<file path="src/rtl/proc_control_unit.sv">
// proc_control_unit: multi-cycle control FSM for the 16-bit processor.
// Owns PC and IR, fetches from an asynchronous instruction ROM, decodes the
// opcode and drives register-file, ALU and data-memory control one state at a
// time. All datapath controls are Moore outputs decoded from state and IR.
//
// Ports:
//   Clk, Reset        clock, asynchronous active-high reset
//   Instr_data        ROM word at PC_addr, sampled in FETCH
//   PC_addr, IR_out   program counter and instruction register
//   D_addr, D_wr      data memory address / write enable
//   RF_s              register-file write mux: 1 = data memory, 0 = ALU
//   RF_W_addr/_en     register-file write port
//   RF_Ra/Rb_addr     register-file read ports
//   ALU_s0            ALU op: 000 pass A, 001 add, 010 sub
//   State, Halted     debug state encoding, high while halted
module proc_control_unit #(
    parameter int unsigned PC_W = 7,
    parameter int unsigned D_AW = 8
) (
    input  logic              Clk,
    input  logic              Reset,
    input  logic [15:0]       Instr_data,
    output logic [PC_W-1:0]   PC_addr,
    output logic [15:0]       IR_out,
    output logic [D_AW-1:0]   D_addr,
    output logic              D_wr,
    output logic              RF_s,
    output logic [3:0]        RF_W_addr,
    output logic              RF_W_en,
    output logic [3:0]        RF_Ra_addr,
    output logic [3:0]        RF_Rb_addr,
    output logic [2:0]        ALU_s0,
    output logic [3:0]        State,
    output logic              Halted
);

    localparam logic [3:0] StInit   = 4'd0;
    localparam logic [3:0] StFetch  = 4'd1;
    localparam logic [3:0] StDecode = 4'd2;
    localparam logic [3:0] StNoop   = 4'd3;
    localparam logic [3:0] StLoadA  = 4'd4;
    localparam logic [3:0] StLoadB  = 4'd5;
    localparam logic [3:0] StStore  = 4'd6;
    localparam logic [3:0] StAdd    = 4'd7;
    localparam logic [3:0] StSub    = 4'd8;
    localparam logic [3:0] StHalt   = 4'd9;

    localparam logic [3:0] OpNoop  = 4'h0;
    localparam logic [3:0] OpStore = 4'h1;
    localparam logic [3:0] OpLoad  = 4'h2;
    localparam logic [3:0] OpAdd   = 4'h3;
    localparam logic [3:0] OpSub   = 4'h4;
    localparam logic [3:0] OpHalt  = 4'h5;

    logic [3:0]      state_q, state_d;
    logic [PC_W-1:0] pc_q;
    logic [15:0]     ir_q;

    // Next-state decode
    always_comb begin
        state_d = state_q;
        case (state_q)
            StInit:   state_d = StFetch;
            StFetch:  state_d = StDecode;
            StDecode: begin
                case (ir_q[15:12])
                    OpNoop:  state_d = StNoop;
                    OpStore: state_d = StStore;
                    OpLoad:  state_d = StLoadA;
                    OpAdd:   state_d = StAdd;
                    OpSub:   state_d = StSub;
                    OpHalt:  state_d = StHalt;
                    default: state_d = StNoop;  // undefined opcodes behave as NOOP
                endcase
            end
            StNoop:   state_d = StFetch;
            StLoadA:  state_d = StLoadB;
            StLoadB:  state_d = StFetch;
            StStore:  state_d = StFetch;
            StAdd:    state_d = StFetch;
            StSub:    state_d = StFetch;
            StHalt:   state_d = StHalt;
            default:  state_d = StInit;
        endcase
    end

    always_ff @(posedge Clk or posedge Reset) begin
        if (Reset) begin
            state_q <= StInit;
            pc_q    <= '0;
            ir_q    <= '0;
        end else begin
            state_q <= state_d;
            if (state_q == StInit) begin
                pc_q <= '0;
            end else if (state_q == StFetch) begin
                ir_q <= Instr_data;
                pc_q <= pc_q + 1'b1;  // wraps naturally at 2^PC_W
            end
        end
    end

    // Moore outputs; reset clears them at once because state and IR reset asynchronously
    always_comb begin
        D_addr     = '0;
        D_wr       = 1'b0;
        RF_s       = 1'b0;
        RF_W_addr  = 4'd0;
        RF_W_en    = 1'b0;
        RF_Ra_addr = 4'd0;
        RF_Rb_addr = 4'd0;
        ALU_s0     = 3'b000;
        Halted     = 1'b0;
        case (state_q)
            StLoadA, StLoadB: begin
                D_addr    = D_AW'(ir_q[11:4]);
                RF_s      = 1'b1;
                RF_W_addr = ir_q[3:0];
                // LOAD_A only waits out the synchronous memory read
                RF_W_en   = (state_q == StLoadB);
            end
            StStore: begin
                RF_Ra_addr = ir_q[11:8];
                D_addr     = D_AW'(ir_q[7:0]);
                D_wr       = 1'b1;
            end
            StAdd, StSub: begin
                RF_Ra_addr = ir_q[11:8];
                RF_Rb_addr = ir_q[7:4];
                RF_W_addr  = ir_q[3:0];
                RF_W_en    = 1'b1;
                ALU_s0     = (state_q == StAdd) ? 3'b001 : 3'b010;
            end
            StHalt: Halted = 1'b1;
            default: ;
        endcase
    end

    assign PC_addr = pc_q;
    assign IR_out  = ir_q;
    assign State   = state_q;

endmodule

</file>
<file path="config.mk">
export PLATFORM = asap7
export DESIGN_NAME = proc_control_unit
export DESIGN_NICKNAME = d
export VERILOG_FILES = /design/src/rtl/proc_control_unit.sv
export SDC_FILE = /design/constraint.sdc
export NUM_CORES = 1
export LEC_CHECK = 0
export ABC_AREA = 1
export BUFFER_PORTS_ARGS = -buffer_cell BUFx2_ASAP7_75t_R
export CAP_MARGIN = 40
export CORE_ASPECT_RATIO = 1.25
export CORE_MARGIN = 1
export CORE_UTILIZATION = 50
export CORNER = BC
export DETAILED_ROUTE_END_ITERATION = 7
export PLACE_DENSITY = 0.86
export SYNTH_ARGS = -nofsm -noshare
export SYNTH_HDL_FRONTEND = slang
export SYNTH_SLANG_ARGS = --single-unit
</file>
<file path="constraint.sdc">
# times in ps, capacitances in fF
create_clock -name Clk -period 230 [get_ports Clk]
set_input_delay 23 -clock Clk [delete_from_list [all_inputs] [get_ports Clk]]
set_output_delay 23 -clock Clk [all_outputs]
set_load 1 [all_outputs]
</file>
<file path="asap7_excerpts/config.mk">
# From asap7/config.mk (excerpt)
# A value set with ?= is a default, which the design's own settings replace.
export DONT_USE_CELLS          = *x1p*_ASAP7* *xp*_ASAP7*
export DONT_USE_CELLS          += SDF* ICG*
export IO_PLACER_H             ?= M4
export IO_PLACER_V             ?= M5
export MIN_ROUTING_LAYER       ?= M2
export MIN_CLK_ROUTING_LAYER   ?= M4
export MAX_ROUTING_LAYER       ?= M7
</file>
<file path="asap7_excerpts/tech.lef">
# From asap7/lef/asap7_tech_1x_201209.lef (excerpt)
LAYER M2
  TYPE ROUTING ;
  DIRECTION HORIZONTAL ;
  WIDTH 0.018 ;
  PITCH 0.045 0.036 ;
END M2
LAYER M3
  TYPE ROUTING ;
  DIRECTION VERTICAL ;
  PITCH 0.036 ;
  WIDTH 0.018 ;
END M3
LAYER M4
  TYPE ROUTING ;
  DIRECTION HORIZONTAL ;
  PITCH 0.048 ;
  WIDTH 0.024 ;
END M4
LAYER M5
  TYPE ROUTING ;
  DIRECTION VERTICAL ;
  PITCH 0.048 ;
  WIDTH 0.024 ;
END M5
LAYER M6
  TYPE ROUTING ;
  DIRECTION HORIZONTAL ;
  PITCH 0.064 ;
  WIDTH 0.032 ;
END M6
LAYER M7
  TYPE ROUTING ;
  DIRECTION VERTICAL ;
  PITCH 0.064 ;
  WIDTH 0.032 ;
  TYPE ROUTING ;
  DIRECTION VERTICAL ;
END M7
# From asap7/lef/asap7sc7p5t_28_R_1x_220121a.lef (excerpt)
SITE asap7sc7p5t
  CLASS CORE ;
  SIZE 0.054 BY 0.270 ;
END asap7sc7p5t
</file>
<file path="asap7_excerpts/setRC.tcl">
# From asap7/setRC.tcl (excerpt)
# kohm/um and fF/um, for estimates until the routed wires are extracted.
set_layer_rc -layer M2 -resistance 4.62311E-02 -capacitance 1.84542E-01
set_layer_rc -layer M3 -resistance 3.63251E-02 -capacitance 1.53955E-01
set_layer_rc -layer M4 -resistance 2.03083E-02 -capacitance 1.89434E-01
set_layer_rc -layer M5 -resistance 1.93005E-02 -capacitance 1.71593E-01
set_layer_rc -layer M6 -resistance 1.18619E-02 -capacitance 1.76146E-01
set_layer_rc -layer M7 -resistance 1.25311E-02 -capacitance 1.47030E-01
set_wire_rc -signal -resistance 3.23151E-02 -capacitance 1.73323E-01
set_wire_rc -clock -resistance 5.13971E-02 -capacitance 1.44549E-01
</file>
<file path="asap7_excerpts/cells.lib">
/* Excerpt of the cell library that the flow read, with its values unchanged. It holds, for a
   selection of cell families, the type with the most total area after synthesis of the first run.
   It also covers part of the worst setup path after synthesis of the first run. Some of that path's
   arcs have their delay table, with only the index points near the path's slews and loads. Further
   tables are examples, with their first few index points only. All files have the units and
   conditions of the first. Other cells, attributes and tables are omitted. */
/* asap7/lib/NLDM/asap7sc7p5t_AO_RVT_FF_nldm_211120.lib.gz */
library (asap7sc7p5t_AO_RVT_FF_nldm_211120) {
  delay_model : table_lookup;
  capacitive_load_unit (1,ff);
  leakage_power_unit : "1pW";
  time_unit : "1ps";
  voltage_unit : "1V";
  input_threshold_pct_fall : 50;
  input_threshold_pct_rise : 50;
  nom_temperature : 0;
  nom_voltage : 0.77;
  output_threshold_pct_fall : 50;
  output_threshold_pct_rise : 50;
  slew_lower_threshold_pct_fall : 10;
  slew_lower_threshold_pct_rise : 10;
  slew_upper_threshold_pct_fall : 90;
  slew_upper_threshold_pct_rise : 90;
  operating_conditions (PVT_0P77V_0C) {
    process : 1;
    temperature : 0;
    voltage : 0.77;
  }
  lu_table_template (delay_template_7x7_x1) {
    variable_1 : input_net_transition;
    variable_2 : total_output_net_capacitance;
  }
  cell (AO21x1_ASAP7_75t_R) {
    area : 0.08748;
    leakage_power () {
      value : 82.0151;
    }
    pin (Y) {
      direction : output;
      function : "(A1 * A2) + (B)";
    }
    pin (A1) {
      direction : input;
      capacitance : 0.620008;
      rise_capacitance : 0.620008;
      fall_capacitance : 0.611597;
    }
    pin (A2) {
      direction : input;
      capacitance : 0.634173;
      rise_capacitance : 0.634173;
      fall_capacitance : 0.634001;
    }
    pin (B) {
      direction : input;
      capacitance : 0.634463;
      rise_capacitance : 0.626818;
      fall_capacitance : 0.634463;
    }
  }
  cell (AOI21x1_ASAP7_75t_R) {
    area : 0.11664;
    pin (Y) {
      direction : output;
      function : "(!A1 * !B) + (!A2 * !B)";
      timing () {
        related_pin : "A2";
        timing_sense : negative_unate;
        timing_type : combinational;
        cell_rise (delay_template_7x7_x1) {
          index_1 ("10, 20, 40");
          index_2 ("0.72, 1.44");
          values ( \
            "8.77546, 10.6628", \
            "10.5845, 12.7651", \
            "13.1869, 15.8286" \
          );
        }
      }
    }
    pin (A1) {
      direction : input;
      capacitance : 1.23979;
      rise_capacitance : 1.22328;
      fall_capacitance : 1.23979;
    }
    pin (A2) {
      direction : input;
      capacitance : 1.08977;
      rise_capacitance : 1.08884;
      fall_capacitance : 1.08977;
    }
    pin (B) {
      direction : input;
      capacitance : 1.24162;
      rise_capacitance : 1.24162;
      fall_capacitance : 1.23913;
    }
  }
}
/* asap7/lib/NLDM/asap7sc7p5t_INVBUF_RVT_FF_nldm_220122.lib.gz */
library (asap7sc7p5t_INVBUF_RVT_FF_nldm_211120) {
  lu_table_template (delay_template_7x7_x1) {
    variable_1 : input_net_transition;
    variable_2 : total_output_net_capacitance;
  }
  cell (BUFx12f_ASAP7_75t_R) {
    area : 0.26244;
    pin (Y) {
      direction : output;
      function : "A";
      timing () {
        related_pin : "A";
        timing_sense : positive_unate;
        timing_type : combinational;
        cell_fall (delay_template_7x7_x1) {
          index_1 ("5, 10, 20");
          index_2 ("11.52, 23.04");
          values ( \
            "13.9989, 16.9135", \
            "15.603, 18.5397", \
            "18.6264, 21.5805" \
          );
        }
      }
    }
    pin (A) {
      direction : input;
      capacitance : 2.60175;
      rise_capacitance : 2.60175;
      fall_capacitance : 2.59691;
    }
  }
  cell (INVx1_ASAP7_75t_R) {
    area : 0.04374;
    leakage_power () {
      value : 32.6162;
    }
    pin (Y) {
      direction : output;
      function : "!A";
    }
    pin (A) {
      direction : input;
      capacitance : 0.683716;
      rise_capacitance : 0.683678;
      fall_capacitance : 0.683716;
    }
  }
  cell (INVx5_ASAP7_75t_R) {
    area : 0.10206;
    pin (Y) {
      direction : output;
      function : "!A";
      timing () {
        related_pin : "A";
        timing_sense : negative_unate;
        timing_type : combinational;
        cell_rise (delay_template_7x7_x1) {
          index_1 ("40, 80, 160");
          index_2 ("2.88, 5.76, 11.52");
          values ( \
            "10.2751, 13.7184, 19.1328", \
            "13.8298, 18.3732, 25.7223", \
            "19.0546, 25.2255, 34.7286" \
          );
        }
      }
    }
    pin (A) {
      direction : input;
      capacitance : 3.22842;
      rise_capacitance : 3.22842;
      fall_capacitance : 3.22213;
    }
  }
}
/* asap7/lib/NLDM/asap7sc7p5t_SIMPLE_RVT_FF_nldm_211120.lib.gz */
library (asap7sc7p5t_SIMPLE_RVT_FF_nldm_250407) {
  lu_table_template (delay_template_7x7) {
    variable_1 : input_net_transition;
    variable_2 : total_output_net_capacitance;
  }
  cell (AND3x1_ASAP7_75t_R) {
    area : 0.08748;
    cell_leakage_power : 64.4823;
    leakage_power () {
      value : 64.4823;
    }
    pin (Y) {
      direction : output;
      function : "(A * B * C)";
    }
    pin (A) {
      direction : input;
      capacitance : 0.653322;
      rise_capacitance : 0.652422;
      fall_capacitance : 0.653322;
    }
    pin (B) {
      direction : input;
      capacitance : 0.612447;
      rise_capacitance : 0.612447;
      fall_capacitance : 0.601276;
    }
    pin (C) {
      direction : input;
      capacitance : 0.645417;
      rise_capacitance : 0.645417;
      fall_capacitance : 0.633478;
    }
  }
  cell (AND4x2_ASAP7_75t_R) {
    area : 0.11664;
    pin (Y) {
      direction : output;
      function : "(A * B * C * D)";
      timing () {
        related_pin : "A";
        timing_sense : positive_unate;
        timing_type : combinational;
        cell_rise (delay_template_7x7) {
          index_1 ("10, 20");
          index_2 ("1.44, 2.88, 5.76, 11.52");
          values ( \
            "25.0184, 28.2908, 33.6164, 42.599", \
            "27.6553, 30.9214, 36.2378, 45.2048" \
          );
        }
      }
    }
    pin (A) {
      direction : input;
      capacitance : 0.656848;
      rise_capacitance : 0.655768;
      fall_capacitance : 0.656848;
    }
    pin (B) {
      direction : input;
      capacitance : 0.613642;
      rise_capacitance : 0.613642;
      fall_capacitance : 0.602716;
    }
    pin (C) {
      direction : input;
      capacitance : 0.611367;
      rise_capacitance : 0.611367;
      fall_capacitance : 0.600087;
    }
    pin (D) {
      direction : input;
      capacitance : 0.629098;
      rise_capacitance : 0.629098;
      fall_capacitance : 0.616871;
    }
  }
  cell (NOR2x1_ASAP7_75t_R) {
    area : 0.08748;
    cell_leakage_power : 45.8729;
    leakage_power () {
      value : 45.8729;
    }
    pin (Y) {
      direction : output;
      function : "(!A * !B)";
    }
    pin (A) {
      direction : input;
      capacitance : 1.08944;
      rise_capacitance : 1.05275;
      fall_capacitance : 1.08944;
    }
    pin (B) {
      direction : input;
      capacitance : 1.10419;
      rise_capacitance : 1.10419;
      fall_capacitance : 1.10223;
    }
  }
  cell (NOR2x2_ASAP7_75t_R) {
    area : 0.1458;
    pin (Y) {
      direction : output;
      function : "(!A * !B)";
      timing () {
        related_pin : "B";
        timing_sense : negative_unate;
        timing_type : combinational;
        cell_fall (delay_template_7x7) {
          index_1 ("10, 20, 40");
          index_2 ("5.76, 11.52");
          values ( \
            "12.7118, 19.545", \
            "15.7468, 22.679", \
            "20.1329, 28.7236" \
          );
        }
      }
    }
    pin (A) {
      direction : input;
      capacitance : 2.10831;
      rise_capacitance : 2.03878;
      fall_capacitance : 2.10831;
    }
    pin (B) {
      direction : input;
      capacitance : 2.22658;
      rise_capacitance : 2.22658;
      fall_capacitance : 2.22236;
    }
  }
}
/* asap7/lib/NLDM/asap7sc7p5t_SEQ_RVT_FF_nldm_220123.lib */
library (asap7sc7p5t_SEQ_RVT_FF_nldm_220123) {
  lu_table_template (delay_template_7x7) {
    variable_1 : input_net_transition;
    variable_2 : total_output_net_capacitance;
  }
  power_lut_template (passive_power_template_7x1) {
    variable_1 : input_transition_time;
  }
  cell (DFFASRHQNx1_ASAP7_75t_R) {
    area : 0.37908;
    leakage_power () {
      value : 190.671;
    }
    pin (QN) {
      direction : output;
      function : "IQN";
      timing () {
        related_pin : "CLK";
        timing_sense : non_unate;
        timing_type : rising_edge;
        cell_fall (delay_template_7x7) {
          index_1 ("5, 10");
          index_2 ("2.88, 5.76, 11.52, 23.04");
          values ( \
            "46.7566, 56.3899, 71.9257, 99.6584", \
            "48.2945, 57.9249, 73.4601, 101.169" \
          );
        }
      }
    }
    pin (CLK) {
      direction : input;
      capacitance : 0.503152;
      rise_capacitance : 0.503152;
      fall_capacitance : 0.502958;
      internal_power () {
        when : "(!D * !RESETN * !SETN * !QN)";
        rise_power (passive_power_template_7x1) {
          index_1 ("5, 10, 20");
          values ( \
            "0.3345, 0.32966, 0.324972" \
          );
        }
      }
    }
    pin (D) {
      direction : input;
      capacitance : 0.623429;
      rise_capacitance : 0.623429;
      fall_capacitance : 0.620511;
    }
    pin (RESETN) {
      direction : input;
      capacitance : 0.802909;
      rise_capacitance : 0.802909;
      fall_capacitance : 0.800303;
    }
    pin (SETN) {
      direction : input;
      capacitance : 1.16446;
      rise_capacitance : 1.16211;
      fall_capacitance : 1.16446;
    }
    ff (IQN,IQNN) {
      clear : "!SETN";
      clocked_on : "CLK";
      next_state : "!D";
      preset : "!RESETN";
    }
  }
}
</file>
Yosys cells after proc, flatten, opt, wreduce, memory -nomap -nowiden
Cells that the tools add are included.
- register bits after elaboration: 27
- logic and storage cells: 41
- output and inout port bits: 54
- input bits: 18
- add/sub/neg operators: 1
- mux-type cells: 14
- reductions and logical operators: 8
- bitwise operators: 1
- equal/unequal tests: 14
- operators with widths (operator ; number):
    $pmux 4 s5 ; 2
    $eq 4x3->1 const B ; 6
    $eq 4x2->1 const B ; 4
    $pmux 8 s2 ; 1
    $mux 7 ; 2
    $mux 4 ; 3
    $eq 4x1->1 const B ; 2
    $eq 4x4->1 const B ; 2
    $add 7x1->7 const B ; 1
    $reduce_or 6->1 ; 1
    $logic_not 4->1 ; 1
    $mux 2 ; 2
    $reduce_or 2->1 ; 2
    $reduce_or 4->1 ; 1
    $mux 1 ; 3
    $reduce_or 3->1 ; 1
    $pmux 1 s2 ; 1
    $reduce_and 2->1 ; 1
    $reduce_bool 2->1 ; 1
    $not 1->1 ; 1

Longest topological paths before layout
Gate-level depths: netlist of the first run.
- word-level depth: 3
- depth in mapped cells: 6
- gate-level depth less buffers: 6

Least setup slack after synthesis of the first run
No wires, ideal clock.
- kind: register to output
- start: register state_q[3] (netlist: State[3])
- end: output port RF_Ra_addr[0]
- path slack: 59.2 ps
- buffers on the path: 1
- required time: 207.0 ps
- cell stages (with the launch flop): 6
- arrival time: 147.8 ps
- path through: DFFASRHQNx1 -> INVx5 -> AND4x2 -> NOR2x2 -> BUFx12f -> AOI21x1
- word-level cells in the longest chain between the ends: 3
- elaborated cells between the ends (all ways): 5
- classes of those cells: 3 x eq/ne; 1 x mux; 1 x reduce/logical
- RTL lines (item ; RTL line ; RTL):
    from (decl) ; 55 ; logic [3:0] state_q, state_d;
    from (signal assigned) ; 89 ; state_q <= StInit;
    from (signal assigned) ; 93 ; state_q <= state_d;
    $eq 4x3->1 / $eq 4x4->1 (equally long branches) ; 114 ; case (state_q)
    $reduce_or 3->1 (no source line) * ; -- ;
    $mux 4 * ; 114 ;
    to (decl) ; 30 ; output logic [3:0] RF_Ra_addr,
Every way passes the cells marked *; elsewhere a longest branch is shown, timed or not.

Final worst setup path of the first run
- start: register state_q[2] (netlist: State[2])
- end: output port RF_Ra_addr[3]
The elaborated chain is that of the path after synthesis.

Cells and area after synthesis of the first run, for the excerpt's cell types
- cells by type (cell type ; number ; total area (um2)):
    DFFASRHQNx1 ; 27 ; 10.235
    AND3x1 ; 23 ; 2.012
    AO21x1 ; 22 ; 1.925
    NOR2x1 ; 19 ; 1.662
    INVx1 ; 31 ; 1.356
    AOI21x1 ; 8 ; 0.933
    NOR2x2 ; 3 ; 0.437
    BUFx12f ; 1 ; 0.262
    AND4x2 ; 1 ; 0.117
    INVx5 ; 1 ; 0.102
    types not in the excerpt (16) ; 46 ; 4.855
    total ; 182 ; 23.897

Worst setup path after synthesis of the first run, arc by arc
No wires, ideal clock.
- kind: register to output
- launch clock arrival: 0.0 ps
- arc by arc (cell type ; pins ; edge in and out ; input slew (ps) ; fanout ; load (fF) ; cell delay (ps) ; arrival at the output (ps)):
    DFFASRHQNx1 ; CLK to QN ; rise to fall ; 0.0 ; 5 ; 7.87 ; 60.5 ; 60.5
    INVx5 ; A to Y ; fall to rise ; 50.1 ; 5 ; 4.48 ; 13.2 ; 73.8
    AND4x2 ; A to Y ; rise to rise ; 16.1 ; 2 ; 3.23 ; 30.5 ; 104.3
    NOR2x2 ; B to Y ; rise to fall ; 17.6 ; 4 ; 5.90 ; 15.2 ; 119.5
    BUFx12f ; A to Y ; fall to fall ; 19.8 ; 10 ; 12.32 ; 18.8 ; 138.3
    AOI21x1 ; A2 to Y ; fall to rise ; 10.1 ; 1 ; 1.00 ; 9.5 ; 147.8
- arrival time: 147.8 ps
- required time: 207.0 ps
- path slack: 59.2 ps

==> out/results.txt, run 1 <==
Cts repair resizes = 0
Hpwl dp = 411 µm
Vias after detailed routing = 1947
Cell area after synthesis = 23.9 µm²
Post-synthesis sequential area ratio = 42.8%
RR Endpoint = State[0]$_DFF_PP0_
Drt drc = 0
Final Cycle Share = 96.5%
TritonCTS clock tree = done
Post-synthesis cell type count = 26
Number of global-route vias before repair = 1872
Syn-to-layout area delta = 32.6%
End of the worst hold path = IR_out[1]$_DFFE_PP0P_
Clk root buf = BUFx2
CTS Buffer Depth = 2
Core Area = 46.5 µm²
M3 Wirelength = 267 µm
Avg WL per Cell = 1.53 µm
Share of layout cells above drive strength 1 = 35.5%
Pwr/cell area = 33200 nW/µm²
Post-route setup slack = 8.12 ps
Worst-path cell chain = NOR2x1, AND3x1, INVx1, AOI21x1, BUFx2
DIE AREA = 79.6 µm²
Starting DRT DRC Count = 45
Fmax = 4.51 GHz
RSZ-0062 raised after global routing = no
Drt first pass iters = 2
Ys Warns = 1
Clock skew = 3.34 ps
Flops & latches, synth = 27
Pre-CTS setup slack = 32.8 ps
Gr usage total = 8.23%
Number of clock sinks = 27
Synthesized area per cell = 0.131 µm²
Minimum clock period = 222 ps
Grt total ovfl = 0
Setup Crit Path Kind = reg2out
Hold depth = 3
Nets = 298
Fillers = 253
Reg area = 10.2 µm²
MaxCap Viol Count = 0
First-pass GRT wire length = 850 µm
Data required time at the worst endpoint = 207 ps
Die span in x = 8.18 µm
Worst Hold Launch = Instr_data[1]
Site Rows = 28
CP startpoint kind = flop
Routed vias/inst = 5.81
Worst Setup SP = State[2]$_DFF_PP0_
Slew margin rel. = 48.4%
Max-slew violations = 0
Multi-input gate area = 10.8 µm²
Critical Path AT = 199 ps
Final WL = 511 µm
Status = finished clean
R2R depth = 5
IO Port Bufs = 70
Wl on M2 = 159 µm
Number of diodes = 0
Post-synth ARST share = 100%
Highest-delay cell along the critical path = DFFASRHQNx1
Total CTS buffers = 3
RD Place Congestion = 0.520
FF-to-FF setup slack = 30 ps
Static leakage = 15.6 nW
Final setup fails = 0
Die span in y = 9.73 µm
Ys flop type = DFFASRHQNx1
Critical path peak fanout = 10
IO Pins = 72
Clock slew at reported path FFs = 32 ps
Worst-Skew Late Latency = 37 ps
DR WL M4 = 57 µm
Hold/Removal Path Class = in2reg
CP max stage delay = 57 ps
Largest net degree at the start of global routing = 28
Final hold violations = 0
Final ANT Viol Nets = 0
Post-synthesis cell count = 182
VDD IR-drop max = 5970 µV
Tightest Pin Transition = 165 ps
Crit end category = output pin
H-tree levels = 1
Initial core utilization = 51.3%
Setup_tns = 0 ps
Critical R2R Launch = State[3]$_DFF_PP0_
## cell usage in the layout (no fill, tap or decap)
cell type and count:
BUFx2 74, INVx1 31, DFFASRHQNx1 27, TIEHIx1 27, AND3x1 23, AO21x1 22, NOR2x1 19, AO22x1 8
AOI21x1 8, OAI21x1 7, NAND2x1 6, BUFx3 5, AND2x2 4, NOR2x2 3, OA21x2 3, INVx2 2
BUFx6f 2, INVx4 1, NAND2x2 1, INVx5 1, NAND3x2 1, OAI22x1 1, AND4x2 1, OR2x2 1
TIELOx1 1
## report_power, final
part	total (mW)	switching, mW	internal, mW
clock network	0.0757	0.0523	0.0235
registers	0.339	0.0666	0.273
logic	0.637	0.349	0.289
## kinds of logic (layout without fill, tap and decap cells)
kind of cell / count (synthesis) / in the layout / share of synthesized area, %
DFF: 27 / 27 / 42.8
and+or+nand+nor: 59 / 59 / 23.6
other: 2 / 28 / 0.366
AOI/OAI and AO/OA: 49 / 49 / 21.7
buffers and inverters: 45 / 116 / 11.6
## how the worst max path moves through the flow
stage / to / cells past startpoint
after CTS: RF_Ra_addr[3] / 5
after global routing: RF_Ra_addr[2] / 5
final: RF_Ra_addr[3] / 5
after detailed placement: RF_Ra_addr[3] / 5
after floorplan: RF_Ra_addr[0] / 5
after global placement: RF_Ra_addr[1] / 5
## registers in the layout (all words and copies together), names as in the netlist
| signal | cells |
|---|---|
| IR_out | 16 |
| State | 4 |
| PC_addr | 7 |
## area by class of cell
type	instances	area share, %
timing repair buffer	77	18.4
inverter	35	5.25
sequential	27	32.3
multi-input combinational	108	34.1
tap	56	5.15
tie	28	3.87
clock buffer	4	0.920
## per-layer routing
layer | share of wire, % | vias up | GRT usage, %
M1 | - | 747 | -
M2 | 31 | 1005 | 15.8
M3 | 52 | 151 | 17.9
M4 | 11 | 44 | 3.28
M5 | 5.1 | 0 | 3.07
M6 | 0 | 0 | 0
M7 | 0 | - | 0
## metrics by stage
stage	utilization (%)	cell area (µm²)	power (mW)	hold slack (ps)	instances
2_1_floorplan	-	25.0	0.835	34.8	208
3_3_place_gp	65.9	30.7	0.951	46.9	324
3_5_place_dp	65.9	30.7	0.958	47.2	324
4_1_cts	67.6	31.4	1.05	3.93	333
5_1_grt	68.1	31.7	1.10	1.19	335
6_report	68.1	31.7	1.05	3.50	335
## worst max-delay path: cells and delay by family, from the launching register on
family | cells | cell delay [ps]
compound gates | 1 | 12
flops | 1 | 57
simple gates | 2 | 49
buf+inv | 2 | 43
## Yosys cell counts, types with 2 or more instances
cell type    number  share of area [%]
AND2x2            4                1.5
AND3x1           23                8.4
AO21x1           22                8.1
AO22x1            8                4.4
AOI21x1           8                3.9
BUFx2             4                1.2
BUFx3             3                1.1
BUFx6f            2                1.2
DFFASRHQNx1      27                 43
INVx1            31                5.7
INVx2             2               0.49
NAND2x1           6                2.2
NOR2x1           19                7.0
NOR2x2            3                1.8
OA21x2            3                1.3
OAI21x1           7                3.4
## timing repair
item,in CTS,in global routing
hold buffers,0,0
setup buffers,5,2
pin swaps,0,0
setup endpoints to repair,13,12
Power figures use the tool's default switching activity.
==> inputs of run 2 (changes only) <==
==> constraint.sdc (replaced) <==
# times in ps, capacitances in fF
create_clock -name Clk -period 230 [get_ports Clk]
set_input_delay 34.5 -clock Clk [delete_from_list [all_inputs] [get_ports Clk]]
set_output_delay 34.5 -clock Clk [all_outputs]
set_load 1 [all_outputs]
==> out/results.txt, run 2 (synthesized netlist as in run 1, its figures left out) <==
Status = finished clean
RD Place Congestion = 0.533
Final setup fails = 0
Nets = 304
Largest register FFs = 16
CP startpoint kind = flop
Number of clock sinks = 27
Worst-Skew Late Latency = 36 ps
Static leakage = 16.6 nW
Routed vias/inst = 5.74
IO Pins = 72
Drt first pass iters = 3
Die span in y = 9.73 µm
Clk root buf = BUFx2
Clock slew at reported path FFs = 33 ps
Grt total ovfl = 0
Minimum clock period = 229 ps
CTS Buffer Depth = 2
Starting DRT DRC Count = 19
Syn-to-layout area delta = 35.8%
Initial core utilization = 51.3%
Avg WL per Cell = 1.56 µm
VDD IR-drop max = 5910 µV
Die span in x = 8.18 µm
Tightest Pin Transition = 67.3 ps
Hpwl dp = 417 µm
RSZ-0062 raised after global routing = yes
Final Cycle Share = 99.7%
Site Rows = 28
Final hold violations = 0
IO Port Bufs = 70
Vias after detailed routing = 1956
R2R depth = 8
Share of layout cells above drive strength 1 = 37.9%
Hold Worst Slack = 11.2 ps
Number of diodes = 0
First-pass GRT wire length = 877 µm
Gr usage total = 8.59%
Setup_tns = 0 ps
TritonCTS clock tree = done
Number of global-route vias before repair = 1856
Data required time at the worst endpoint = 196 ps
Total CTS buffers = 3
Core Area = 46.5 µm²
Hold/Removal Path Class = in2async
Final ANT Viol Nets = 0
Critical Path AT = 195 ps
Most common cell after layout, fill and taps aside = BUFx2
Hold-fix buffers, CTS = 0
Clock skew = 2.06 ps
Largest net degree at the start of global routing = 28
Most frequent cells in the layout = BUFx2 (61), INVx1 (29), DFFASRHQNx1 (27), TIEHIx1 (27), BUFx3 (25)
MaxCap Viol Count = 0
Total power = 1.08 mW
Fmax = 4.36 GHz
DIE AREA = 79.6 µm²
Crit end category = output pin
Setup Crit Path Kind = reg2out
Pwr/cell area = 33400 nW/µm²
Critical path peak fanout = 7
Max-slew violations = 0
Slew margin rel. = 79.0%
Drt drc = 0
Final WL = 531 µm
H-tree levels = 1
-- run 2: cell types whose count changed in the layout (fill, tap and decap cells not counted), sizes merged --
| cell | before | now |
|---|---|---|
| NOR2 | 22 | 23 |
| BUF | 81 | 86 |
-- run 2: final cells by class --
class	count	area (µm²)
Tap cell	56	1.63
Tie cell	28	1.22
Fill cell	265	14.1
Clock buffer	4	0.292
Inverter	35	1.69
Multi-Input combinational cell	109	11.0
Sequential cell	27	10.2
Timing Repair Buffer	82	6.34
-- run 2: worst paths after layout --
check / start / slack [ps] / to
worst max-delay path: State[3]$_DFF_PP0_ / 0.7 / RF_Ra_addr[0]
worst min-delay path: Reset / 11 / IR_out[8]$_DFFE_PP0P_
worst max register to register: State[1]$_DFF_PP0_ / 38 / State[0]$_DFF_PP0_
worst min register to register: PC_addr[6]$_DFFE_PP0P_ / 52 / PC_addr[6]$_DFFE_PP0P_
max in group asynchronous: Reset / 195 / PC_addr[4]$_DFFE_PP0P_
min in group Clk: Instr_data[9] / 15 / IR_out[9]$_DFFE_PP0P_
-- run 2: through the flow --
stage / area [µm²] / worst slack (ps) / utilization, % / std cells
floorplan: 25.0 / 47.7 / - / 208
global placement: 31.2 / 30.5 / 67.0 / 330
detailed placement: 31.2 / 28.9 / 67.0 / 330
CTS: 32.1 / 0.550 / 69.0 / 340
global route: 32.4 / -5.01 / 69.7 / 341
finish: 32.4 / 0.689 / 69.7 / 341
-- run 2: timing repair --
item / in CTS / in global routing
cloned: 1 / 0
pin swaps: 1 / 4
gates resized for setup: 3 / 15
endpoints found under the setup margin: 13 / 14
setup buffers: 5 / 1
-- run 2: critical path, stage by stage (launching register included) --
cell,delay [ps]
DFFASRHQNx1,64
INVx5,10
AND4x2,34
NOR2x2,21
AOI21x1,13
BUFx3,14
-- run 2: metal layers --
layer / up-vias / wire (µm) / track usage (%)
M2: 1013 / 162 / 17.2
M5: 0 / 27 / 3.33
M7: - / 0 / 0
M4: 43 / 63 / 2.97
M1: 760 / - / -
M6: 0 / 0 / 0
M3: 140 / 277 / 18.3
-- run 2: where the power goes --
group          leakage [nW]  internal (mW)  switching [mW]  total [mW]
combinational          13.4          0.308           0.356       0.665
clock                 0.174         0.0235          0.0516      0.0750
sequential             3.02          0.272          0.0711       0.344
==> inputs of run 3 (changes only) <==
- CTS_CLUSTER_SIZE: not set -> 40
- RECOVER_POWER: not set -> 50
==> out/results.txt, run 3 (synthesized netlist as in run 1, its figures left out) <==
Largest net degree at the start of global routing = 28
Worst-path cell chain = INVx5, AND4x2, NOR2x2, AOI21x1, BUFx3
Routed vias/inst = 5.74
Final Cycle Share = 99.7%
Die span in x = 8.18 µm
CP max stage delay = 64 ps
Post-route setup slack = 0.689 ps
Avg WL per Cell = 1.56 µm
Hold depth = 3
Most common cell after layout, fill and taps aside = BUFx2
Clock skew = 2.06 ps
VDD IR-drop max = 5910 µV
R2R depth = 8
Setup Crit Path Kind = reg2out
Max-slew violations = 0
Status = finished clean
Final Cell Area = 32.4 µm²
Pre-CTS setup slack = 28.9 ps
Dpl cell area = 31.2 µm²
RD Place Congestion = 0.533
Slew margin rel. = 71.1%
Total CTS buffers = 3
Highest-delay cell along the critical path = DFFASRHQNx1
Final Non-Filler Cells = 341
RR Endpoint = State[0]$_DFF_PP0_
Crit-path leading delay family = flip-flops
Setup_tns = 0 ps
Hold/Removal Path Class = in2reg
Starting DRT DRC Count = 19
Critical path peak fanout = 7
Drt drc = 0
Most frequent cells in the layout = BUFx2 (62), INVx1 (29), DFFASRHQNx1 (27), TIEHIx1 (27), BUFx3 (24)
Syn-to-layout area delta = 35.7%
Fmax = 4.36 GHz
Worst-Skew Late Latency = 36 ps
Hpwl dp = 417 µm
Clock slew at reported path FFs = 33 ps
MaxCap Viol Count = 0
Clk root buf = BUFx2
Pwr/cell area = 33400 nW/µm²
Critical R2R Launch = State[1]$_DFF_PP0_
DIE AREA = 79.6 µm²
H-tree levels = 1
CP bufs+invs = 2
Reg area = 10.2 µm²
Number of global-route vias before repair = 1856
Core Area = 46.5 µm²
Site Rows = 28
IO Port Bufs = 70
Critical Path AT = 195 ps
M3 Wirelength = 277 µm
Initial core utilization = 51.3%
Multi-input gate area = 11.0 µm²
Final WL = 531 µm
Final setup fails = 0
CTS Buffer Depth = 2
Share of layout cells above drive strength 1 = 37.9%
Largest register FFs = 16
FF-to-FF setup slack = 38 ps
Wl on M2 = 162 µm
Number of diodes = 0
Number of clock sinks = 27
DP Cell Count = 330
TritonCTS clock tree = done
Die span in y = 9.73 µm
Static leakage = 16.5 nW
Drt first pass iters = 3
First-pass GRT wire length = 877 µm
Hold-fix buffers, CTS = 0
Fillers = 266
Gr usage total = 8.59%
End of the worst hold path = IR_out[9]$_DFFE_PP0P_
Data required time at the worst endpoint = 196 ps
Vias after detailed routing = 1956
Crit end category = output pin
Nets = 304
DR WL M4 = 63 µm
Tightest Pin Transition = 92.4 ps
RSZ-0062 raised after global routing = yes
IO Pins = 72
Final hold violations = 0
Grt total ovfl = 0
Worst Hold Launch = Instr_data[9]
CP startpoint kind = flop
Final ANT Viol Nets = 0
Minimum clock period = 229 ps
==> run 3: changes by cell type in the layout (fill, tap and decap cells not counted) <==
| cell | before | now |
|---|---|---|
| BUFx2 | 61 | 62 |
| BUFx3 | 25 | 24 |
==> run 3: power by group <==
| part | internal [mW] | switching, mW |
|---|---|---|
| registers | 0.272 | 0.0711 |
| clock network | 0.0235 | 0.0516 |
| logic | 0.308 | 0.356 |
==> run 3: area by class of cell <==
cell class / instances / share of cell area (%)
tie: 28 / 3.78
inverter: 35 / 5.22
timing repair buffer: 82 / 19.5
clock buffer: 4 / 0.899
multi-input combinational: 109 / 34.0
sequential: 27 / 31.6
tap: 56 / 5.04
==> run 3: how the worst max path moves through the flow <==
stage | slack, ps | startpoint | cells after the start | endpoint
6_report | 0.7 | State[3]$_DFF_PP0_ | 5 | RF_Ra_addr[0]
4_1_cts | 0.6 | State[3]$_DFF_PP0_ | 5 | RF_Ra_addr[2]
3_3_place_gp | 30 | State[3]$_DFF_PP0_ | 6 | RF_Rb_addr[1]
2_1_floorplan | 48 | State[3]$_DFF_PP0_ | 5 | RF_Ra_addr[0]
5_1_grt | -5 | State[3]$_DFF_PP0_ | 5 | RF_Ra_addr[0]
3_5_place_dp | 29 | State[3]$_DFF_PP0_ | 5 | RF_Ra_addr[2]
==> run 3: repair_timing <==
item	CTS	global route
setup buffers	5	1
hold endpoints to repair	0	0
gates resized for setup	3	15
pin swaps	1	4
gates cloned	1	0
setup endpoints to repair	13	14
==> run 3: stage by stage <==
stage | utilization (%) | power, mW | hold WS, ps
2_1_floorplan | - | 0.835 | 46.3
3_3_place_gp | 67.0 | 0.973 | 50.0
5_1_grt | 69.7 | 1.12 | 13.9
4_1_cts | 69.0 | 1.07 | 14.8
3_5_place_dp | 67.0 | 0.979 | 51.4
6_report | 69.7 | 1.08 | 14.9
==> run 3: worst register-to-register path, stage by stage (launching register included) <==
cell	delay (ps)
DFFASRHQNx1	54
BUFx3	20
BUFx3	17
INVx4	8
NOR2x2	10
BUFx3	20
NAND2x2	28
OAI21x1	18
OAI21x1	8
==> run 3: per-layer routing <==
| metal | track usage (%) | up-vias | part of all wire, % |
|---|---|---|---|
| M1 | - | 760 | - |
| M2 | 17.2 | 1013 | 31 |
| M3 | 18.3 | 140 | 52 |
| M4 | 2.97 | 43 | 12 |
| M5 | 3.33 | 0 | 5.1 |
| M6 | 0 | 0 | 0 |
| M7 | 0 | - | 0 |
